===== config.mk =====
export PLATFORM = ihp-sg13g2
export DESIGN_NAME = ex_operand_stage
export DESIGN_NICKNAME = d
export VERILOG_FILES = /design/src/rtl/ex_operand_stage.sv
export SDC_FILE = /design/constraint.sdc
export NUM_CORES = 1
export LEC_CHECK = 0
export BUFFER_PORTS_ARGS = -buffer_cell sg13g2_buf_1
export CORE_ASPECT_RATIO = 1.2
export CORE_MARGIN = 18
export CORE_UTILIZATION = 25
export CTS_CLUSTER_SIZE = 8
export DETAILED_ROUTE_END_ITERATION = 10
export PLACE_DENSITY = 0.46
export SYNTH_ARGS = -nofsm -noshare
export SYNTH_HDL_FRONTEND = slang
export SYNTH_SLANG_ARGS = --single-unit

===== constraint.sdc =====
create_clock -name clk -period 2.47 [get_ports clk]
set_clock_uncertainty 0.15 [all_clocks]
set_input_delay 0.741 -clock clk [delete_from_list [all_inputs] [get_ports clk]]
set_output_delay 0.741 -clock clk [all_outputs]
set_load 0.05 [all_outputs]

===== src/rtl/ex_operand_stage.sv =====
`default_nettype none
// ============================================================================
// Module   : ex_operand_stage
// Purpose  : ID/EX pipeline register with MEM/WB operand forwarding and
//            load-use hazard detection for the execute stage.
// Option   : define EX_OPERAND_STAGE_FWD_EN to build the forwarding muxes.
// Revision : 1.0
// ============================================================================
module ex_operand_stage #(
  parameter int XLEN = 32
) (
  input  logic            clk,
  input  logic            rst,
  input  logic            stall_e,
  input  logic            flush_e,
  input  logic            valid_d,
  input  logic [XLEN-1:0] rd1_d,
  input  logic [XLEN-1:0] rd2_d,
  input  logic [XLEN-1:0] imm_d,
  input  logic [XLEN-1:0] pc_d,
  input  logic [4:0]      rs1_d,
  input  logic [4:0]      rs2_d,
  input  logic [4:0]      rd_d,
  input  logic            alu_src_d,
  input  logic [2:0]      alu_control_d,
  input  logic            reg_write_d,
  input  logic            mem_write_d,
  input  logic [1:0]      result_src_d,
  input  logic [4:0]      rd_m,
  input  logic            reg_write_m,
  input  logic [XLEN-1:0] alu_result_m,
  input  logic [4:0]      rd_w,
  input  logic            reg_write_w,
  input  logic [XLEN-1:0] result_w,
  output logic [XLEN-1:0] src_a_e,
  output logic [XLEN-1:0] src_b_e,
  output logic [2:0]      alu_control_e,
  output logic [XLEN-1:0] write_data_e,
  output logic [4:0]      rd_e,
  output logic [4:0]      rs1_e,
  output logic [4:0]      rs2_e,
  output logic            reg_write_e,
  output logic            mem_write_e,
  output logic            valid_e,
  output logic [1:0]      result_src_e,
  output logic [XLEN-1:0] pc_e,
  output logic            lw_stall
);

  logic            r_valid;
  logic [XLEN-1:0] r_rd1;
  logic [XLEN-1:0] r_rd2;
  logic [XLEN-1:0] r_imm;
  logic [XLEN-1:0] r_pc;
  logic [4:0]      r_rs1;
  logic [4:0]      r_rs2;
  logic [4:0]      r_rd;
  logic            r_alu_src;
  logic [2:0]      r_alu_control;
  logic            r_reg_write;
  logic            r_mem_write;
  logic [1:0]      r_result_src;

  logic [1:0]      w_fwd_a;
  logic [1:0]      w_fwd_b;
  logic [XLEN-1:0] w_rs1_val;
  logic [XLEN-1:0] w_rs2_val;

  // Flush outranks stall so a squashed instruction never lingers in E.
  always_ff @(posedge clk or negedge rst) begin
    if (!rst) begin
      r_valid       <= 1'b0;
      r_rd1         <= '0;
      r_rd2         <= '0;
      r_imm         <= '0;
      r_pc          <= '0;
      r_rs1         <= '0;
      r_rs2         <= '0;
      r_rd          <= '0;
      r_alu_src     <= 1'b0;
      r_alu_control <= '0;
      r_reg_write   <= 1'b0;
      r_mem_write   <= 1'b0;
      r_result_src  <= '0;
    end else if (flush_e) begin
      r_valid       <= 1'b0;
      r_rd1         <= '0;
      r_rd2         <= '0;
      r_imm         <= '0;
      r_pc          <= '0;
      r_rs1         <= '0;
      r_rs2         <= '0;
      r_rd          <= '0;
      r_alu_src     <= 1'b0;
      r_alu_control <= '0;
      r_reg_write   <= 1'b0;
      r_mem_write   <= 1'b0;
      r_result_src  <= '0;
    end else if (!stall_e) begin
      r_valid       <= valid_d;
      r_rd1         <= rd1_d;
      r_rd2         <= rd2_d;
      r_imm         <= imm_d;
      r_pc          <= pc_d;
      r_rs1         <= rs1_d;
      r_rs2         <= rs2_d;
      r_rd          <= rd_d;
      r_alu_src     <= alu_src_d;
      r_alu_control <= alu_control_d;
      r_reg_write   <= reg_write_d & valid_d;
      r_mem_write   <= mem_write_d & valid_d;
      r_result_src  <= result_src_d;
    end
  end

`ifdef EX_OPERAND_STAGE_FWD_EN
  // MEM is the younger producer, so it wins over WB; x0 is never forwarded.
  always_comb begin
    w_fwd_a = 2'b00;
    if (reg_write_m && (rd_m != 5'd0) && (rd_m == r_rs1))
      w_fwd_a = 2'b10;
    else if (reg_write_w && (rd_w != 5'd0) && (rd_w == r_rs1))
      w_fwd_a = 2'b01;
  end

  always_comb begin
    w_fwd_b = 2'b00;
    if (reg_write_m && (rd_m != 5'd0) && (rd_m == r_rs2))
      w_fwd_b = 2'b10;
    else if (reg_write_w && (rd_w != 5'd0) && (rd_w == r_rs2))
      w_fwd_b = 2'b01;
  end
`else
  logic w_unused_fwd;

  assign w_fwd_a      = 2'b00;
  assign w_fwd_b      = 2'b00;
  assign w_unused_fwd = ^{rd_m, reg_write_m, rd_w, reg_write_w};
`endif

  always_comb begin
    w_rs1_val = r_rd1;
    case (w_fwd_a)
      2'b10:   w_rs1_val = alu_result_m;
      2'b01:   w_rs1_val = result_w;
      default: w_rs1_val = r_rd1;
    endcase
  end

  always_comb begin
    w_rs2_val = r_rd2;
    case (w_fwd_b)
      2'b10:   w_rs2_val = alu_result_m;
      2'b01:   w_rs2_val = result_w;
      default: w_rs2_val = r_rd2;
    endcase
  end

  assign src_a_e       = w_rs1_val;
  assign write_data_e  = w_rs2_val;
  assign src_b_e       = r_alu_src ? r_imm : w_rs2_val;

  assign alu_control_e = r_alu_control;
  assign rd_e          = r_rd;
  assign rs1_e         = r_rs1;
  assign rs2_e         = r_rs2;
  assign reg_write_e   = r_reg_write;
  assign mem_write_e   = r_mem_write;
  assign valid_e       = r_valid;
  assign result_src_e  = r_result_src;
  assign pc_e          = r_pc;

  // A load in E whose destination feeds the instruction in decode.
  assign lw_stall = r_valid && (r_result_src == 2'b01) && (r_rd != 5'd0) &&
                    ((r_rd == rs1_d) || (r_rd == rs2_d));

endmodule
`default_nettype wire


==> results.ini, run 1 <==
[logic_synthesis]
ys_seq_area_frac = 0.589
synth_cell_types = 20
synthesis.nets = 943
synth_seq_cells = 152
yosysWarnings = 1
synth_top_cell_area_share = 0.589
synth_top_cell_by_area = dfrbpq_1
synth_area_sq_um = 12600
avgSynthCellArea_sq_um = 17.8
postSynthCellCount = 711
ys_top_cells_by_area = dfrbpq_1 (59%), a21oi_1 (11%), nand2b_1 (11%), nand2_1 (8.5%), mux2_1 (4.6%)

[timing]
tightestPinTransition_ns = 0.254
period_needed_ns = 2.39
fmax_ghz = 0.419
rsz0062_at_grt = true
final_hold_viol_count = 0
finalMaxSlewViolations = 0
slew-limit-headroom = 0.899
drv_fanout = 1
setup_viol = 0
hold_slack_ns = 0.142
fin_crit_sh = 0.966

[cells_and_area]
drive_gt1_frac = 0.0610
n_fill_cell = 3286
antennaDiodeCount = 0
fin_nets = 1373
area_growth_pct = 34.1
layout.cells.non_filler = 1147

[global_routing]
grt_pass1_wl_mm = 51.3
antenna_found_initial = 0
grt_pass1_vias = 6962
grt_max_degree = 17
grtUsageTotal = 0.0663
overflow = 0

[status]
failed_checks = fanout limit
outcome = finished, violations left

[placement]
dpl.hpwl_mm = 27.8
io_buffers = 307
gp_congestion = 0.559
place_inst = 1090

[floorplanning]
num_rows = 64
ios = 384
die-area_sq_um = 68200
start_util = 0.255
n_tap_cell = 0
core-area_sq_um = 49600
die_h_um = 282
fp.dieW_um = 241

[critical_path]
crit_path_start_kind = input port
cp.required_ns = 1.58
path_max_fanout = 2
arrival_ns = 1.50
crit_type = in -> out
cp-end-kind = output port

[drt]
routedWlPerCell_um = 30.0
drc_errors = 0
drt_iter0_drc = 197
postRouteAntennaNets = 0
dr_total_vias = 6225
viasPerCell = 5.43
drt_first_pass_iters = 4
routed_wl_mm = 34.4

[hold_path]
hold_path.class = reg -> reg

[clock_tree]
clk_pin_slew_worst_paths_ns = 0.02
cts_max_level = 5
clk_latency_ns = 0.37
clock-root-buffer = buf_8
clock-sinks = 152
clk_path_buf_depth = 3
cts_made_buffers = 49
post-cts-setup-buffers = 0
cts_tree = built

[pwr]
max-vdd-ir-drop_mv = 5.76
p_per_area_nw_per_um2 = 413
p_leak_nw = 2120

[run]
maxCapViolCount = 0

==> sequential cells by signal, indices dropped and copies added (netlist names) <==
signal,count
pc_e,32
r_imm,32
r_rd1,32
result_src_e,2
valid_e,1
reg_write_e,1
rd_e,5
r_alu_src,1
mem_write_e,1
rs2_e,5
r_rd2,32
rs1_e,5
alu_control_e,3
==> layout make-up <==
class | count | area, sq um | share of cell area
Multi-Input combinational cell | 503 | 4660 | 0.275
Clock buffer | 49 | 1500 | 0.0886
Timing Repair Buffer | 434 | 3310 | 0.195
Sequential cell | 152 | 7450 | 0.439
Inverter | 1 | 5.44 | 0.000321
Clock inverter | 8 | 43.5 | 0.00257
==> metal layers <==
layer   part of all wire  wire length [um]  vias up  GRT usage
Metal5                 0                 0        -          0
Metal4            0.0065               223        0   0.000380
Metal2              0.49             16900     2856      0.148
Metal1                 -                 -     3330          -
Metal3              0.50             17300       39      0.119
==> power by group <==
part	total, mW	internal (mW)	switching, mW
combinational	0.668	0.222	0.445
clock	2.81	1.93	0.874
sequential	3.53	3.48	0.0547
total	7.01	5.63	1.37
==> cell usage after synthesis <==
| cell type | instances |
|---|---|
| dfrbpq_1 | 152 |
| a21oi_1 | 150 |
| nand2_1 | 149 |
| nand2b_1 | 149 |
| buf_2 | 40 |
| mux2_1 | 32 |
| buf_1 | 9 |
| xor2_1 | 6 |
| buf_8 | 4 |
| xnor2_1 | 4 |
| nor2_1 | 3 |
| a22oi_1 | 2 |
| buf_4 | 2 |
| nand3_1 | 2 |
| nor3_1 | 2 |
| a221oi_1 | 1 |
| inv_1 | 1 |
| nand3b_1 | 1 |
| nor2b_1 | 1 |
| nor4_1 | 1 |
==> worst paths after layout <==
kind | from | to | slack (ns) | depth (start not counted)
max | rs1_d[3] | lw_stall | 0.08 | 6
min reg2reg | r_imm[26] | r_imm[26] | 0.14 | 2
min | r_imm[26] | r_imm[26] | 0.14 | 2
min in group asynchronous | rst | r_imm[5] | 0.54 | 2
max in group asynchronous | rst | rd_e[4] | 1.07 | 4
max reg2reg | r_alu_src | r_alu_src | 1.50 | 3
==> repair_timing <==
action | in CTS | in global routing
hold buffers | 0 | 0
gates resized for setup | 0 | 8
hold endpoints to repair | 0 | 0
endpoints found under the setup margin | 0 | 1
==> cells by family (layout without fill, tap and decap cells) <==
kind of cell / count (synthesis) / after routing / share of synthesized area
compound gates: 153 / 153 / 0.110
buf+inv: 56 / 492 / 0.0440
simple gates: 308 / 308 / 0.200
mux: 32 / 32 / 0.0459
flops: 152 / 152 / 0.589
xor+xnor: 10 / 10 / 0.0115
==> critical path: stages <==
cell      delay [ns]
buf_16          0.06
xor2_1          0.10
nor3_2          0.11
nand3_1         0.10
a221oi_1        0.24
buf_8           0.15
==> per-stage QoR <==
| step | area, sq um | setup WS, ns | total power [mW] | setup TNS, ns | util |
|---|---|---|---|---|---|
| finish | 17000 | 0.0837 | 7.01 | 0 | 0.342 |
| global route | 17000 | -0.00661 | 7.27 | -0.00661 | 0.342 |
| CTS | 16900 | 0.0211 | 7.09 | 0 | 0.341 |
| detailed placement | 15300 | 0.0294 | 4.23 | 0 | 0.310 |
| global placement | 15300 | 0.0304 | 4.23 | 0 | 0.310 |
| floorplan | 12700 | -0.0103 | 3.97 | -0.0103 | - |
==> layout by cell type (no fill, tap or decap) <==
master,count
nand3b_1,1
a221oi_1,1
inv_1,9
xnor2_1,4
a21oi_1,150
nor3_2,2
buf_8,39
nand3_1,2
dfrbpq_1,152
nor2_1,3
nand2b_1,149
nor4_1,1
mux2_1,32
xor2_1,6
nand2_1,149
buf_16,17
a22oi_1,2
buf_2,12
nor2b_1,1
buf_1,415
Power figures use the tool's default switching activity.
==> run 2: changes to the inputs <==
--- a/config.mk
+++ b/config.mk
@@ -12,6 +12,7 @@
 export CTS_CLUSTER_SIZE = 8
 export DETAILED_ROUTE_END_ITERATION = 10
 export PLACE_DENSITY = 0.46
+export REMOVE_ABC_BUFFERS = 1
 export SYNTH_ARGS = -nofsm -noshare
 export SYNTH_HDL_FRONTEND = slang
 export SYNTH_SLANG_ARGS = --single-unit
==> results.ini, run 2 (synthesis results as in run 1) <==
[critical_path]
cpLargestDelayFamily = compound AO/OA/AOI/OAI gates  ; unchanged
crit_buf_inv = 2  ; unchanged
max_stage_delay_ns = 0.22  ; was 0.24 ns
cp_slowest_cell = a221oi_1  ; unchanged
crit_chain = buf_1 -> xor2_1 -> nor3_1 -> nand3_1 -> a221oi_1 -> buf_8  ; was buf_16 -> xor2_1 -> nor3_2 -> nand3_1 -> a221oi_1 -> buf_8
crit_type = in -> out  ; unchanged
path_max_fanout = 2  ; unchanged
cp.required_ns = 1.58  ; about the same
arrival_ns = 1.49  ; was 1.50 ns
cp-end-kind = output port  ; unchanged
crit_path_start_kind = input port  ; unchanged

[timing]
hold_slack_ns = 0.140  ; was 0.142 ns
fin_crit_sh = 0.966  ; about the same
slew-limit-headroom = 0.885  ; was 0.899
tightestPinTransition_ns = 0.287  ; was 0.254 ns
rsz0062_at_grt = false  ; was true
finalMaxSlewViolations = 0  ; unchanged
final_hold_viol_count = 0  ; unchanged
fmax_ghz = 0.419  ; about the same
period_needed_ns = 2.39  ; about the same
setup_viol = 0  ; unchanged
drv_fanout = 1  ; unchanged

[pwr]
p_leak_nw = 2120  ; about the same
max-vdd-ir-drop_mv = 8.14  ; was 5.76 mV
power_mw = 6.99  ; was 7.01 mW
p_per_area_nw_per_um2 = 411  ; was 413 nW/um^2

[clock_tree]
clk_path_buf_depth = 3  ; unchanged
cts_tree = built  ; unchanged
cts_max_level = 5  ; unchanged
clk_latency_ns = 0.37  ; about the same
cts_made_buffers = 49  ; unchanged
clock-sinks = 152  ; unchanged
clock-root-buffer = buf_8  ; unchanged
cts-resized-gates = 0  ; unchanged
ctsHoldBuffers = 0  ; unchanged
clk_pin_slew_worst_paths_ns = 0.03  ; was 0.02 ns
post-cts-setup-buffers = 0  ; unchanged

[run]
maxCapViolCount = 0  ; unchanged

[global_routing]
antenna_found_initial = 0  ; unchanged
grt_pass1_wl_mm = 49.8  ; was 51.3 mm
overflow = 0  ; unchanged
grt_max_degree = 17  ; unchanged
grt_pass1_vias = 6938  ; was 6,962
grtUsageTotal = 0.0649  ; was 0.0663

[floorplanning]
start_util = 0.255  ; unchanged
die_h_um = 282  ; unchanged
num_rows = 64  ; unchanged
core-area_sq_um = 49600  ; unchanged
ios = 384  ; unchanged
n_tap_cell = 0  ; unchanged
fp.dieW_um = 241  ; unchanged
die-area_sq_um = 68200  ; unchanged

[cells_and_area]
fin_nets = 1379  ; was 1,373
final_cell_area_sq_um = 17000  ; about the same
seqCellArea_sq_um = 7450  ; unchanged
antennaDiodeCount = 0  ; unchanged
multi_input_area_sq_um = 4650  ; was 4660 sq um
n_fill_cell = 3288  ; was 3,286
layout_commonest_cell = buf_1  ; unchanged
layout.cells.non_filler = 1153  ; was 1,147
drive_gt1_frac = 0.0668  ; was 0.0610
most-common-layout-cells = buf_1 (412), dfrbpq_1 (152), a21oi_1 (150)  ; was buf_1 (415), dfrbpq_1 (152), a21oi_1 (150)
area_growth_pct = 34.5  ; was 34.1%
fin_util = 0.343  ; was 0.342

[drt]
drt_iter0_drc = 171  ; was 197
postRouteAntennaNets = 0  ; unchanged
routedWlPerCell_um = 29.0  ; was 30.0 um
drc_errors = 0  ; unchanged
viasPerCell = 5.42  ; was 5.43
drt_first_pass_iters = 4  ; unchanged
dr_total_vias = 6250  ; was 6,225
routed_wl_mm = 33.4  ; was 34.4 mm

[placement]
dpl.hpwl_mm = 27.3  ; was 27.8 mm
io_buffers = 307  ; unchanged
place_inst = 1096  ; was 1,090
gp_congestion = 0.554  ; was 0.559
dpl_cell_area_sq_um = 15500  ; was 15,300 sq um

[status]
failed_checks = fanout limit  ; unchanged
outcome = finished, violations left  ; unchanged

[hold_path]
hold_path.class = reg -> reg  ; unchanged

run 2: worst reg2reg max path: stages, from the launching register on:
cell      delay, ns
dfrbpq_1       0.27
nand2_1        0.09
a21oi_1        0.07
run 2: path summary, 6_finish.rpt:
check	from	end	slack (ns)	cells past startpoint
setup / recovery	rs1_d[2]	lw_stall	0.08	6
hold / removal	r_imm[13]	r_imm[13]	0.14	2
setup reg to reg	rd_e[1]	rd_e[1]	1.77	2
hold reg to reg	r_imm[13]	r_imm[13]	0.14	2
max in group asynchronous	rst	pc_e[8]	1.07	3
min in group asynchronous	rst	result_src_e[1]	0.61	1
run 2: metrics by stage:
step / setup WS, ns / setup TNS, ns
3_3_place_gp: 0.0699 / 0
3_5_place_dp: 0.0736 / 0
2_1_floorplan: -0.0103 / -0.0103
4_1_cts: 0.0726 / 0
6_report: 0.0848 / 0
5_1_grt: 0.0242 / 0
run 2: area by class of cell:
type                    instances  share of cell area
clock buffers                  49              0.0884
clock inverters                 8             0.00256
inverters                       1            0.000320
multi-input cells             503               0.273
flip-flops and latches        152               0.438
repair buffers                440               0.198
run 2: routing by layer:
metal   up-vias  GRT usage  wire, um  part of all wire
Metal3       35      0.107     15600              0.47
Metal1     3334          -         -                 -
Metal4        0          0       199            0.0060
Metal2     2881      0.157     17600              0.53
Metal5        -          0         0                 0
run 2: power by group:
| part | internal, mW | total, mW | switching, mW |
|---|---|---|---|
| Clock | 1.93 | 2.79 | 0.859 |
| Sequential | 3.48 | 3.53 | 0.0506 |
| Combinational | 0.225 | 0.673 | 0.447 |
